## src/rtl/digit_serial_adder.sv

```systemverilog
// Digit-serial adder/subtractor: adds two WORD_WIDTH operands DIGIT_WIDTH bits per cycle,
// carrying between digits in a register, with ready/valid handshakes on both sides.
module digit_serial_adder #(
  parameter int unsigned WORD_WIDTH  = 8,
  parameter int unsigned DIGIT_WIDTH = 2
) (
  input  logic                  clock,
  input  logic                  reset_n,
  input  logic                  in_valid,
  output logic                  in_ready,
  input  logic                  sub,
  input  logic                  carry_in,
  input  logic [WORD_WIDTH-1:0] A,
  input  logic [WORD_WIDTH-1:0] B,
  output logic                  out_valid,
  input  logic                  out_ready,
  output logic [WORD_WIDTH-1:0] sum,
  output logic                  carry_out,
  output logic                  overflow
);

  localparam int unsigned N   = WORD_WIDTH / DIGIT_WIDTH;
  localparam int unsigned CW  = (N > 1) ? $clog2(N) : 1;
  localparam int unsigned DW1 = DIGIT_WIDTH + 1;
  localparam logic [CW-1:0] LAST = CW'(N - 1);

  typedef enum logic [1:0] {S_IDLE, S_RUN, S_DONE} state_t;

  state_t                  state, state_next;
  logic [WORD_WIDTH-1:0]   a_reg, b_reg;
  logic [WORD_WIDTH-1:0]   a_shift, b_shift, sum_shift;
  logic                    carry_reg;
  logic [CW-1:0]           count;
  logic [DIGIT_WIDTH:0]    digit_sum;
  logic                    msb_carry;
  logic                    accept;
  logic                    last_digit;

  // in_ready depends only on state and out_ready, so a DONE handshake can overlap the next accept
  assign in_ready   = (state == S_IDLE) | ((state == S_DONE) & out_ready);
  assign accept     = in_valid & in_ready;
  assign out_valid  = (state == S_DONE);
  assign last_digit = (state == S_RUN) && (count == LAST);

  assign digit_sum = {1'b0, a_reg[DIGIT_WIDTH-1:0]} + {1'b0, b_reg[DIGIT_WIDTH-1:0]}
                   + DW1'(carry_reg);
  // Carry into the digit's top bit recovered from its operand bits and sum bit
  assign msb_carry = a_reg[DIGIT_WIDTH-1] ^ b_reg[DIGIT_WIDTH-1] ^ digit_sum[DIGIT_WIDTH-1];

  generate
    if (N == 1) begin : g_single
      assign a_shift   = '0;
      assign b_shift   = '0;
      assign sum_shift = digit_sum[DIGIT_WIDTH-1:0];
    end else begin : g_multi
      assign a_shift   = {DIGIT_WIDTH'(0), a_reg[WORD_WIDTH-1:DIGIT_WIDTH]};
      assign b_shift   = {DIGIT_WIDTH'(0), b_reg[WORD_WIDTH-1:DIGIT_WIDTH]};
      assign sum_shift = {digit_sum[DIGIT_WIDTH-1:0], sum[WORD_WIDTH-1:DIGIT_WIDTH]};
    end
  endgenerate

  // State register
  always_ff @(posedge clock or negedge reset_n) begin
    if (!reset_n) state <= S_IDLE;
    else          state <= state_next;
  end

  // Next-state logic
  always_comb begin
    state_next = state;
    unique case (state)
      S_IDLE: if (in_valid)   state_next = S_RUN;
      S_RUN:  if (last_digit) state_next = S_DONE;
      S_DONE: if (out_ready)  state_next = in_valid ? S_RUN : S_IDLE;
      default:                state_next = S_IDLE;
    endcase
  end

  // Operand capture and per-digit datapath
  always_ff @(posedge clock or negedge reset_n) begin
    if (!reset_n) begin
      a_reg     <= '0;
      b_reg     <= '0;
      carry_reg <= 1'b0;
      count     <= '0;
      sum       <= '0;
      carry_out <= 1'b0;
      overflow  <= 1'b0;
    end else if (accept) begin
      a_reg     <= A;
      b_reg     <= sub ? ~B : B;
      carry_reg <= carry_in;
      count     <= '0;
    end else if (state == S_RUN) begin
      a_reg     <= a_shift;
      b_reg     <= b_shift;
      sum       <= sum_shift;
      carry_reg <= digit_sum[DIGIT_WIDTH];
      count     <= last_digit ? '0 : count + CW'(1);
      if (last_digit) begin
        carry_out <= digit_sum[DIGIT_WIDTH];
        overflow  <= msb_carry ^ digit_sum[DIGIT_WIDTH];
      end
    end
  end

endmodule

```

## config.mk

```make
export PLATFORM = asap7
export DESIGN_NAME = digit_serial_adder
export DESIGN_NICKNAME = d
export VERILOG_FILES = /design/src/rtl/digit_serial_adder.sv
export SDC_FILE = /design/constraint.sdc
export NUM_CORES = 1
export LEC_CHECK = 0
export BUFFER_PORTS_ARGS = -buffer_cell BUFx2_ASAP7_75t_R
export CORE_ASPECT_RATIO = 0.9
export CORE_UTILIZATION = 25
export CORNER = WC
export CTS_BUF_LIST = BUFx4_ASAP7_75t_R BUFx8_ASAP7_75t_R
export CTS_CLUSTER_DIAMETER = 30
export DETAILED_ROUTE_END_ITERATION = 10
export HOLD_SLACK_MARGIN = 6.0
export PLACE_DENSITY_LB_ADDON = 0.15
export SETUP_SLACK_MARGIN = 2.0
export SLEW_MARGIN = 20
export SYNTH_ARGS = -nofsm -noshare
export SYNTH_HDL_FRONTEND = slang
export SYNTH_SLANG_ARGS = --single-unit
```

## constraint.sdc

```tcl
# times in ps, capacitances in fF
create_clock -name clock -period 320 [get_ports clock]
set_input_delay 48 -clock clock [delete_from_list [all_inputs] [get_ports clock]]
set_output_delay 48 -clock clock [all_outputs]
set_load 10 [all_outputs]
```

==> Word level (Yosys, flattened, before mapping) <==
Index checks and enable logic that the tools add are counted.
{ "word_totals": {"regBits": 31, "output_inout_bits": 12} }
{ "op_classes": {"add_sub_neg": 3, "eq_ne": 6, "n_mux": 15, "bitwise_logic": 8, "n_reduce_logical": 6} }
{ "ops": {"columns": ["operator", "count"], "rows": [
  ["two-way mux 8 bit", 5],
  ["two-way mux 2 bit", 6],
  ["inverter 8 bit", 1],
  ["case mux 2 bit (3 select lines)", 1],
  ["AND reduction 3 bit", 2],
  ["equality test 2 bit, second input constant", 2],
  ["inequality test 2 bit, second input constant", 2],
  ["adder 2 x 2 -> 3 bit", 1],
  ["adder 3 x 1 -> 3 bit", 1],
  ["two-way mux 1 bit", 3],
  ["XOR 1 bit", 3],
  ["adder 2 x 1 -> 2 bit, second input constant", 1],
  ["bitwise AND 1 bit", 2],
  ["equality test 2 x 1 -> 1 bit, second input constant", 1],
  ["logical NOT 2 bit", 1],
  ["inequality test 2 x 1 -> 1 bit, second input constant", 1],
  ["AND reduction 2 bit", 1],
  ["nonzero test 2 bit", 1],
  ["logical AND 1 bit", 1],
  ["inverter 1 bit", 1],
  ["bitwise OR 1 bit", 1]
]} }

==> Longest topological paths before layout <==
Gate-level depths: netlist of the first run.
{ "depth": {"depth_word": 6, "ltp_mapped": 7, "mapped_depth_nobuf": 7} }

==> Worst setup path after synthesis of the first run <==
OpenSTA, ideal clock, no wires.
{ "synth_path": {"path_kind": "reg2reg", "start": "reg b_reg[0]", "end": "reg carry_reg", "setup_time_ps": 11.9, "t_arrival_ps": 331.2, "required_time_ps": 308.1, "setup_slack_ps": -23.2, "path_stages_with_launch": 8, "synth_period_minus_slack_ps": 343.2, "path_cell_list": "DFFASRHQNx1 -> INVx1 -> FAx1 -> INVx1 -> FAx1 -> INVx1 -> AO32x1 -> AO21x2"} }
{ "synth_via": {"elab_chain_cells": 4} }
{ "synth_lines": {"columns": ["item", "line_no", "rtl"], "rows": [
  ["from (decl)", "30", "logic [WORD_WIDTH-1:0] a_reg, b_reg;"],
  ["from (signal assigned)", "91", "b_reg <= sub ? ~B : B;"],
  ["from (signal assigned)", "96", "b_reg <= b_shift;"],
  ["adder 2 x 2 -> 3 bit", "45", "assign digit_sum = {1'b0, a_reg[DIGIT_WIDTH-1:0]} + {1'b0, b_reg[DIGIT_WIDTH-1:0]}"],
  ["adder 3 x 1 -> 3 bit", "46", "+ DW1'(carry_reg);"],
  ["two-way mux 1 bit", "94", "end else if (state == S_RUN) begin"],
  ["two-way mux 1 bit", "89", "end else if (accept) begin"],
  ["to (signal assigned)", "92", "carry_reg <= carry_in;"],
  ["to (signal assigned)", "98", "carry_reg <= digit_sum[DIGIT_WIDTH];"],
  ["to (decl)", "32", "logic carry_reg;"]
]} }
Every way passes these cells. The select of a mux whose other input is x is not followed.
A chain may end at the register's enable or synchronous reset.

==> Worst setup path in the final report of the first run <==
{ "layout_path": {"start": "reg state[1]", "end": "out in_ready"} }
{ "layout_via": {"elab_chain_cells": 3, "word_cells_on_any_way": 4, "classes_between": "eq/ne: 1; bitwise: 2; reduce/logical: 1"} }
{ "layout_lines": {"columns": ["item", "line_no", "rtl"], "rows": [
  ["from (decl)", "29", "state_t state, state_next;"],
  ["from (signal assigned)", "65", "else state <= state_next;"],
  ["equality test 2 bit", "40", "assign in_ready = (state == S_IDLE) | ((state == S_DONE) & out_ready);"],
  ["bitwise AND 1 bit", "40", null],
  ["bitwise OR 1 bit (*)", "40", null],
  ["to (decl)", "10", "output logic in_ready,"]
]} }
Mark *: on every way between the ends. The rest lies on a longest branch, timed or not.

==> results of run 1 <==
synth_stat cells (all sizes together):
master      n
AO31       10
INV        33
AO21       26
AOI21       3
NAND2       4
AOI211      4
AO32        5
AND3        4
FA          2
TIEHI       1
DFFASRHQN  31
AND2       10
XOR2        9
NOR3        1
OA21        9
BUF        15
OR3        11
OA211       1
OR2         1
layout make-up:
| type | count | area [um2] | share of cell area [%] |
|---|---|---|---|
| clock buffers | 6 | 0.6853 | 1.850 |
| repair buffers | 78 | 7.305 | 19.72 |
| clock inverters | 2 | 0.1312 | 0.3543 |
| flip-flops and latches | 31 | 11.75 | 31.73 |
| well taps | 72 | 2.100 | 5.669 |
| multi-input cells | 100 | 12.17 | 32.87 |
| inverters | 33 | 1.531 | 4.134 |
| tie cells | 31 | 1.356 | 3.661 |
worst paths after layout:
| kind | from | end | slack (ps) | cells past startpoint |
|---|---|---|---|---|
| setup / recovery | state[1]$_DFFE_PN0P_ | in_ready | -54 | 4 |
| hold / removal | reset_n | b_reg[7]$_DFFE_PN0P_ | 8 | 1 |
| setup reg to reg | b_reg[0]$_DFFE_PN0P_ | carry_reg$_DFFE_PN0P_ | -23 | 7 |
| hold reg to reg | sum[6]$_DFFE_PN0P_ | sum[6]$_DFFE_PN0P_ | 105 | 2 |
| max in group asynchronous | reset_n | a_reg[2]$_DFFE_PN0P_ | 261 | 1 |
| min in group clock | A[4] | a_reg[4]$_DFFE_PN0P_ | 11 | 3 |
metrics by stage:
stage               total power, mW  worst slack [ps]  cell area (um2)  std cells  TNS [ps]
global placement             0.5954            -28.06            33.10        322    -100.1
global route                 0.7481            -60.88            37.03        353    -679.2
floorplan                    0.5282            -21.73            28.08        210    -71.45
detailed placement           0.5961            -34.25            33.10        322    -121.1
finish                       0.7200            -54.31            37.03        353    -455.1
CTS                          0.6923            -55.82            35.44        343    -383.3
power by group through the flow:
stage                     sequential (mW)  clock [mW]  combinational (mW)
after floorplan                     0.180           0               0.348
after global placement              0.181           0               0.414
after detailed placement            0.181           0               0.415
after CTS                           0.180      0.0670               0.445
after global routing                0.181      0.0694               0.497
final                               0.179      0.0648               0.476
critical path: cells and delay by family, from the launching register on:
kind,cells,cell delay [ps]
flops,1,106
compound gates,1,38
buf+inv,3,104
per-layer routing:
layer  GRT usage (%)  wire, um
M3             8.699       260
M7                 0         0
M4             1.734        35
M6                 0         0
M2             11.07       254
M5             1.043        19
repair_timing:
action / in CTS / in global routing
hold buffers: 4 / 0
gates cloned: 2 / 1
setup buffers: 7 / 10
pin swaps: 9 / 7
endpoints found under the setup margin: 21 / 35
hold endpoints to repair: 4 / 0
gates resized for setup: 21 / 18
cells by family (layout without fill, tap and decap cells):
logic type / after synthesis / count (layout) / share of synthesized area [%]
buf+inv: 48 / 119 / 10.87
flops: 31 / 31 / 44.02
other cells: 1 / 31 / 0.1638
fa+ha+maj: 2 / 2 / 1.529
xor+xnor: 9 / 9 / 5.407
compound gates: 58 / 58 / 27.36
simple gates: 31 / 31 / 10.65
==> impl_results.md, run 1 <==
- Root Buffer Master: BUFx4
- First-pass GRT wire length: 877 um
- Post-DR vias/cell: 5.527
- Period utilization: 117.0%
- CTS tree: done
- Final worst slack: -54.31 ps
- Critical Path RT: 272 ps
- Mapped Cells: 180
- Logic pwr share: 66.2%
- Proportion of layout cells with a drive suffix above 1: 48.04%
- RSZ-0062 raised after global routing: yes
- Post-DP HPWL: 394.5 um
- Final Hold Fails: 0
- Internal: 0.4301 mW
- Total of fill cells in the finished design: 531
- Slew Viols, Final: 0
- Largest net degree at the start of global routing: 32
- Switching pwr: 0.2896 mW
- Leading area contributor after synthesis: DFFASRHQNx1
- Final WL: 569 um
- Syn Area/Cell: 0.1483 um2
- H-tree Lvls: 2
- Failing checks: negative setup slack
- GPL Wtd Cong: 0.5171
- Min Clock Period, post-route: 374.3 ps
- Crit path DAT: 326 ps
- All-Layer GR Usage: 4.600%
- Worst slew pin tran: 224.9 ps
- Max-cap violations: 0
- # clock sinks: 31
- CTS buffer count: 5
- Row count: 36
- Die area: 152.2 um2
- Later-pin clock latency in the skew report: 79 ps
- DRT antenna net count: 0
- Count of TritonRoute iterations in the first routing pass: 3
- Critical-path cell list: BUFx3 > OA21x2 > BUFx3 > BUFx6f
- Slew HR: 29.72%
- IO Count: 34
- Final design utilization: 35.10%
- Leakage power total: 378.9 nW
- Worst vdd ir: 4944 uV
- Status: finished, violations left
- PwrDens: 19,440 nW/um2
- Initial core utilization: 25.30%
- Port-buffer cells: 33
- Switching Share: 40.22%
- Core region area: 105.5 um2
- Wire per inst: 1.612 um
- Kind of critical path: register to primary output
- Ranking of synthesized cells by area: DFFASRHQNx1, AO31x2, AO21x1
- Die height: 11.80 um
- Area grow syn2layout: 38.72%
- Worst clock skew: 5.571 ps
- DRC: 0
- Flop pwr share: 24.8%
- Crit end category: primary output
- Vias: 1,951
- Seq/Total Area, Yosys: 44.02%
- Chip width: 12.89 um
- Critical Path Start Type: register
- CTS max path bufs: 2
- Syn. warnings: 1
- Slowest CP cell: DFFASRHQNx1
- Critical-path maximum fanout: 3
- FMAX: 2.672 GHz
- Hold Worst Slack: 7.569 ps
- Cell variety after synth: 22
- Clock transition at the registers of the reported paths: 33 ps
- Clock share of power: 9.0%
- Commonest non-fill, non-tap cells in the layout: BUFx2, DFFASRHQNx1, TIEHIx1, INVx1, AO21x1
- Synth Cell Area: 26.70 um2
- Final nets: 304
- Synth top area share: 44.02%
- Min-Delay Path Class: primary input to async pin
- Crit-path max cell delay: 106 ps
- CP most frequent cell: BUFx3
- Initial DRC Count: 64
- Antenna diode count: 0
- Vias in the first global route: 1,855
- Final setup viols: 27
- GRT overflow: 0
- Commonest non-fill, non-tap cell in the layout: BUFx2
- Yosys reg bits: 31
(Power assumes the default switching activity.)
==> run 2, diff against run 1 <==
--- a/config.mk
+++ b/config.mk
@@ -5,13 +5,14 @@
 export SDC_FILE = /design/constraint.sdc
 export NUM_CORES = 1
 export LEC_CHECK = 0
-export BUFFER_PORTS_ARGS = -buffer_cell BUFx2_ASAP7_75t_R
 export CORE_ASPECT_RATIO = 0.9
+export CORE_MARGIN = 1.5
 export CORE_UTILIZATION = 25
 export CORNER = WC
 export CTS_BUF_LIST = BUFx4_ASAP7_75t_R BUFx8_ASAP7_75t_R
 export CTS_CLUSTER_DIAMETER = 30
 export DETAILED_ROUTE_END_ITERATION = 10
+export DONT_BUFFER_PORTS = 1
 export HOLD_SLACK_MARGIN = 6.0
 export PLACE_DENSITY_LB_ADDON = 0.15
 export SETUP_SLACK_MARGIN = 2.0
==> run 2 against run 1 <==
  * The run still ends with negative setup slack unresolved
  * Sequential share of layout area rose by 0.59 points
  * Core utilization rose by 0.35 points
  * Final cell count fell by 4.5%
  * Register-to-register slack improved by 2 ps
  * Sequential power barely moved
  * Power fell by 0.37%
  * Combinational power fell by 0.8%
  * Clock-buffer cell count did not move
  * Routed wire length rose by 3.2%
  * Maximum frequency rose by 7.7%
  * Hold slack got worse by 4.4 ps
  * Die area rose by 17%
  * Critical endpoint unchanged
  * Largest cell class unchanged
==> impl_results.md, run 2 (synthesized netlist as in run 1, its figures left out) <==
- Leakage power total: 367.9 nW
- IO Count: 34
- First-pass GRT wire length: 914 um
- Clock transition at the registers of the reported paths: 34 ps
- # clock sinks: 31
- Proportion of layout cells with a drive suffix above 1: 45.69%
- Worst slew pin tran: 217.0 ps
- Kind of critical path: register to primary output
- Final design utilization: 35.45%
- Commonest non-fill, non-tap cell in the layout: BUFx2
- Slew Viols, Final: 0
- Failing checks: negative setup slack
- Core region area: 102.6 um2
- Max-cap violations: 0
- Total of fill cells in the finished design: 511
- Die area: 177.9 um2
- RSZ-0062 raised after global routing: yes
- FMAX: 2.876 GHz
- Worst clock skew: 5.278 ps
- Antenna diode count: 0
- Critical Path RT: 272 ps
- Final WL: 587 um
- CTS tree: done
- H-tree Lvls: 2
- Final nets: 290
- Root Buffer Master: BUFx4
- Area of the multi-input gates: 12.54 um2
- Die height: 12.80 um
- Slew HR: 32.18%
- Overall power: 0.7173 mW
- Setup crit start: state[1]$_DFFE_PN0P_
- Final setup viols: 23
- Period utilization: 108.6%
- GPL Wtd Cong: 0.5071
- Later-pin clock latency in the skew report: 79 ps
- Commonest non-fill, non-tap cells in the layout: BUFx2, DFFASRHQNx1, TIEHIx1, INVx1, AO21x1
- All-Layer GR Usage: 4.045%
- Critical-path maximum fanout: 4
- Worst r2r path cells: 7
- GRT overflow: 0
- Chip width: 13.89 um
- Vias: 1,898
- Status: finished, violations left
- Reg-to-Reg End: carry_reg$_DFFE_PN0P_
- Critical Path Start Type: register
- Final Hold Fails: 0
- Initial core utilization: 26.03%
- CTS buffer count: 5
- Reg-to-Reg Start: b_reg[0]$_DFFE_PN0P_
- DRC: 0
- Worst vdd ir: 5927 uV
- Seq. cell area: 11.75 um2
- Largest net degree at the start of global routing: 32
- Min-Delay Path Class: primary input to async pin
- Wire per inst: 1.742 um
- Post-DR vias/cell: 5.632
- Crit end category: primary output
- Final worst slack: -27.67 ps
- Critical Path Sink: in_ready
- Initial DRC Count: 19
- Vias in the first global route: 1,814
- Row count: 35
- Reg2Reg Setup Slack: -21 ps
- CTS max path bufs: 2
- Port-buffer cells: 0
- Area grow syn2layout: 36.21%
- Crit path DAT: 300 ps
- Post-DP HPWL: 405 um
- DRT antenna net count: 0
- Count of TritonRoute iterations in the first routing pass: 4
- Dpl ws: -32.26 ps
- PwrDens: 19,730 nW/um2
- Min Clock Period, post-route: 347.7 ps
## run 2: cell count changes in the layout (fill, tap and decap cells not counted), moves of 2 or more
| cell | before | now |
|---|---|---|
| BUFx2 | 48 | 36 |
| INVx2 | 3 | 5 |
| BUFx3 | 17 | 12 |
| AND2x4 | 1 | 6 |
| BUFx6f | 8 | 11 |
| INVx3 | 3 | 1 |
| AND2x2 | 9 | 4 |
## run 2: worst min path at each step
stage               startpoint                   end  slack (ps)  cells after the start
floorplan              reset_n  a_reg[0]$_DFFE_PN0P_          20                      0
global placement       reset_n    sum[1]$_DFFE_PN0P_          21                      0
detailed placement     reset_n    sum[4]$_DFFE_PN0P_          21                      0
CTS                        sub  b_reg[6]$_DFFE_PN0P_           8                      2
global route              A[4]  a_reg[4]$_DFFE_PN0P_          10                      3
finish                 reset_n    sum[4]$_DFFE_PN0P_           3                      1
## run 2: area by class of cell
class	count	share of cell area, %
timing repair buffer	64	17.32
clock buffer	6	1.885
clock inverter	2	0.3609
tap	70	5.613
inverter	33	4.290
multi-input combinational	100	34.48
tie	31	3.729
sequential	31	32.32
## run 2: report_power, final
part	switching, mW	leakage [nW]	internal, mW	total (mW)
Combinational	0.238	279	0.234	0.472
Sequential	0.0211	75.7	0.159	0.180
Clock	0.0330	13.3	0.0319	0.0649
Total	0.292	368	0.425	0.717
## run 2: layer usage
layer	routed length, um	GRT usage (%)	share of wire [%]	vias up
M4	47	2.008	8.0	19
M3	255	7.146	43	72
M2	268	9.648	46	1082
M6	0	0	0	0
M5	16	1.096	2.7	0
M7	0	0	0	-
M1	-	-	-	725
## run 2: worst max-delay path, stage by stage (launching register included)
cell and delay (ps):
DFFASRHQNx1 100, BUFx3 41, OA21x2 43, BUFx6f 37
## run 2: metrics by stage
stage               cells  cell area (um2)  setup TNS (ps)  hold WS (ps)
detailed placement    294            31.11          -100.3         20.87
finish                337            36.36          -259.9         3.195
global route          337            36.36          -545.7         10.32
floorplan             210            28.08          -71.45         19.75
global placement      294            31.11          -93.47         20.82
CTS                   334            35.36          -361.8         7.510
## run 2: what timing repair did
item | 4_1_cts | 5_1_grt
pin swaps | 16 | 6
setup buffers | 11 | 2
resized for setup | 25 | 21
hold buffers | 19 | 1
cloned | 2 | 1
setup endpoints to repair | 20 | 37
hold endpoints to repair | 46 | 1
==> run 3, diff against run 2 <==
==> constraint.sdc (replaced) <==
# times in ps, capacitances in fF
create_clock -name clock -period 360 [get_ports clock]
set_input_delay 54 -clock clock [delete_from_list [all_inputs] [get_ports clock]]
set_output_delay 54 -clock clock [all_outputs]
set_load 10 [all_outputs]
==> run 3 against run 2 <==
  * The flow now finishes without violations
  * Clock power fell by 2%
  * Global-route usage is 0.12 points lower
  * Final cell count down 4.2%
  * Sequential power shrank 12%
  * Final area down 6.7%
  * First-iteration DRC count increased to 2.7 times the previous value
  * Clock skew down 0.82 ps
  * Clock-buffer cell count up 1
  * Hold slack better by 6.0 ps
  * Combinational power down 20%
  * Worst setup slack better by 36 ps
  * Non-clock buffer count down 15
  * Critical path type unchanged
  * Critical endpoint is now out_valid
  * Largest cell class unchanged
==> impl_results.md, run 3 (synthesized netlist as in run 1, its figures left out) <==
- GPL Wtd Cong: 0.5059
- Wire per inst: 1.762 um
- Dpl ws: 13.27 ps
- Commonest non-fill, non-tap cells in the layout: BUFx2, DFFASRHQNx1, TIEHIx1, INVx1, AO21x1
- DRT antenna net count: 0
- Worst clock skew: 4.461 ps
- Flop pwr share: 26.4%
- Critical-path cell list: BUFx3 > BUFx6f > AND2x4
- Port-buffer cells: 0
- Wire length on M2: 262 um
- PwrDens: 17,750 nW/um2
- Crit-path max cell delay: 102 ps
- Clock share of power: 10.6%
- Final setup viols: 0
- Slowest CP cell: DFFASRHQNx1
- Kind of critical path: register to primary output
- Crit path DAT: 298 ps
- Initial DRC Count: 52
- Worst slew pin tran: 213.2 ps
- Final Hold Fails: 0
- First-pass GRT wire length: 881 um
- Worst vdd ir: 5401 uV
- CTS buffer count: 5
- Row count: 35
- GRT overflow: 0
- Setup TNS: 0 ps
- Critical Path Start Type: register
- Antenna diode count: 0
- Placed cell count: 288
- Switching pwr: 0.2470 mW
- CTS tree: done
- # clock sinks: 31
- Final design utilization: 33.06%
- Initial core utilization: 26.03%
- Max-cap violations: 0
- Later-pin clock latency in the skew report: 78 ps
- Final worst slack: 8.269 ps
- Commonest non-fill, non-tap cell in the layout: BUFx2
- Vias in the first global route: 1,656
- Root Buffer Master: BUFx4
- IO Count: 34
- Clock transition at the registers of the reported paths: 32 ps
- RSZ-0062 raised after global routing: yes
- Post-Layout Cell Count: 323
- DRC: 0
- All-Layer GR Usage: 3.923%
- Area grow syn2layout: 27.03%
- Period utilization: 97.70%
- FMAX: 2.843 GHz
- CTS max path bufs: 2
- Die height: 12.80 um
- Final nets: 276
- Proportion of layout cells with a drive suffix above 1: 41.50%
- Switching Share: 41.03%
- Leakage power total: 308.6 nW
- Largest net degree at the start of global routing: 32
- Vias: 1,851
- Slew Viols, Final: 0
- Critical Path RT: 306 ps
- Overall power: 0.6020 mW
- Final WL: 569 um
- Logic pwr share: 63.0%
- Post-DP HPWL: 404.3 um
- Core region area: 102.6 um2
- Crit end category: primary output
- Status: finished clean
- Die area: 177.9 um2
- Chip width: 13.89 um
- Post-DR vias/cell: 5.731
- Slew HR: 33.39%
- H-tree Lvls: 2
- Min-Delay Path Class: primary input to register
- Min Clock Period, post-route: 351.7 ps
- Critical-path maximum fanout: 9
- Count of TritonRoute iterations in the first routing pass: 2
- M4 routed WL: 56 um
- DR WL M3: 233 um
- Internal: 0.3547 mW
==> run 3: routing by layer <==
layer | GRT usage (%) | part of all wire (%) | up-vias
M5 | 0.9363 | 2.8 | 0
M2 | 9.627 | 46 | 1057
M4 | 2.294 | 9.8 | 16
M1 | - | - | 699
M3 | 6.518 | 41 | 79
M6 | 0 | 0 | 0
M7 | 0 | 0 | -
==> run 3: power by group through the flow <==
stage          Clock [mW]  Combinational [mW]  Sequential, mW
2_1_floorplan           0               0.308           0.160
3_3_place_gp            0               0.354           0.161
3_5_place_dp            0               0.353           0.160
4_1_cts            0.0653               0.373           0.159
5_1_grt            0.0679               0.399           0.161
6_report           0.0637               0.379           0.159
==> run 3: per-stage QoR <==
| step | instance area [um2] | hold slack, ps |
|---|---|---|
| 3_5_place_dp | 30.69 | 27.14 |
| 4_1_cts | 33.27 | 6.352 |
| 2_1_floorplan | 28.01 | 25.75 |
| 5_1_grt | 33.91 | 7.639 |
| 6_report | 33.91 | 9.165 |
| 3_3_place_gp | 30.69 | 26.93 |
==> run 3: final timing paths <==
| path | startpoint | end | slack [ps] | cells past startpoint |
|---|---|---|---|---|
| setup reg to reg | b_reg[0]$_DFFE_PN0P_ | carry_reg$_DFFE_PN0P_ | 14 | 7 |
| hold / removal | in_valid | b_reg[3]$_DFFE_PN0P_ | 9 | 2 |
| setup / recovery | state[0]$_DFFE_PN0P_ | out_valid | 8 | 3 |
| min in group asynchronous | reset_n | a_reg[7]$_DFFE_PN0P_ | 12 | 1 |
| hold reg to reg | sum[6]$_DFFE_PN0P_ | sum[6]$_DFFE_PN0P_ | 84 | 1 |
| max in group asynchronous | reset_n | state[0]$_DFFE_PN0P_ | 299 | 1 |
==> run 3: critical path, delay by kind of cell (launching register included) <==
kind                   cells  cell delay [ps]
buffers and inverters      2               73
flip-flops                 1              102
AND/OR/NAND/NOR            1               43
==> run 3: what timing repair did <==
item                       4_1_cts  5_1_grt
pin swaps                        2        7
setup buffers                    4        5
setup endpoints to repair        2        5
hold buffers                    15        2
hold endpoints to repair        41        7
cloned                           0        1
gates resized for setup          8        3
==> run 3: layout make-up <==
| type | instances | area [um2] |
|---|---|---|
| Fill cell | 520 | 68.66 |
| Multi-Input combinational cell | 101 | 12.15 |
| Sequential cell | 31 | 11.75 |
| Timing Repair Buffer | 49 | 4.155 |
| Tap cell | 70 | 2.041 |
| Inverter | 33 | 1.516 |
| Tie cell | 31 | 1.356 |
| Clock buffer | 7 | 0.8602 |
| Clock inverter | 1 | 0.08748 |
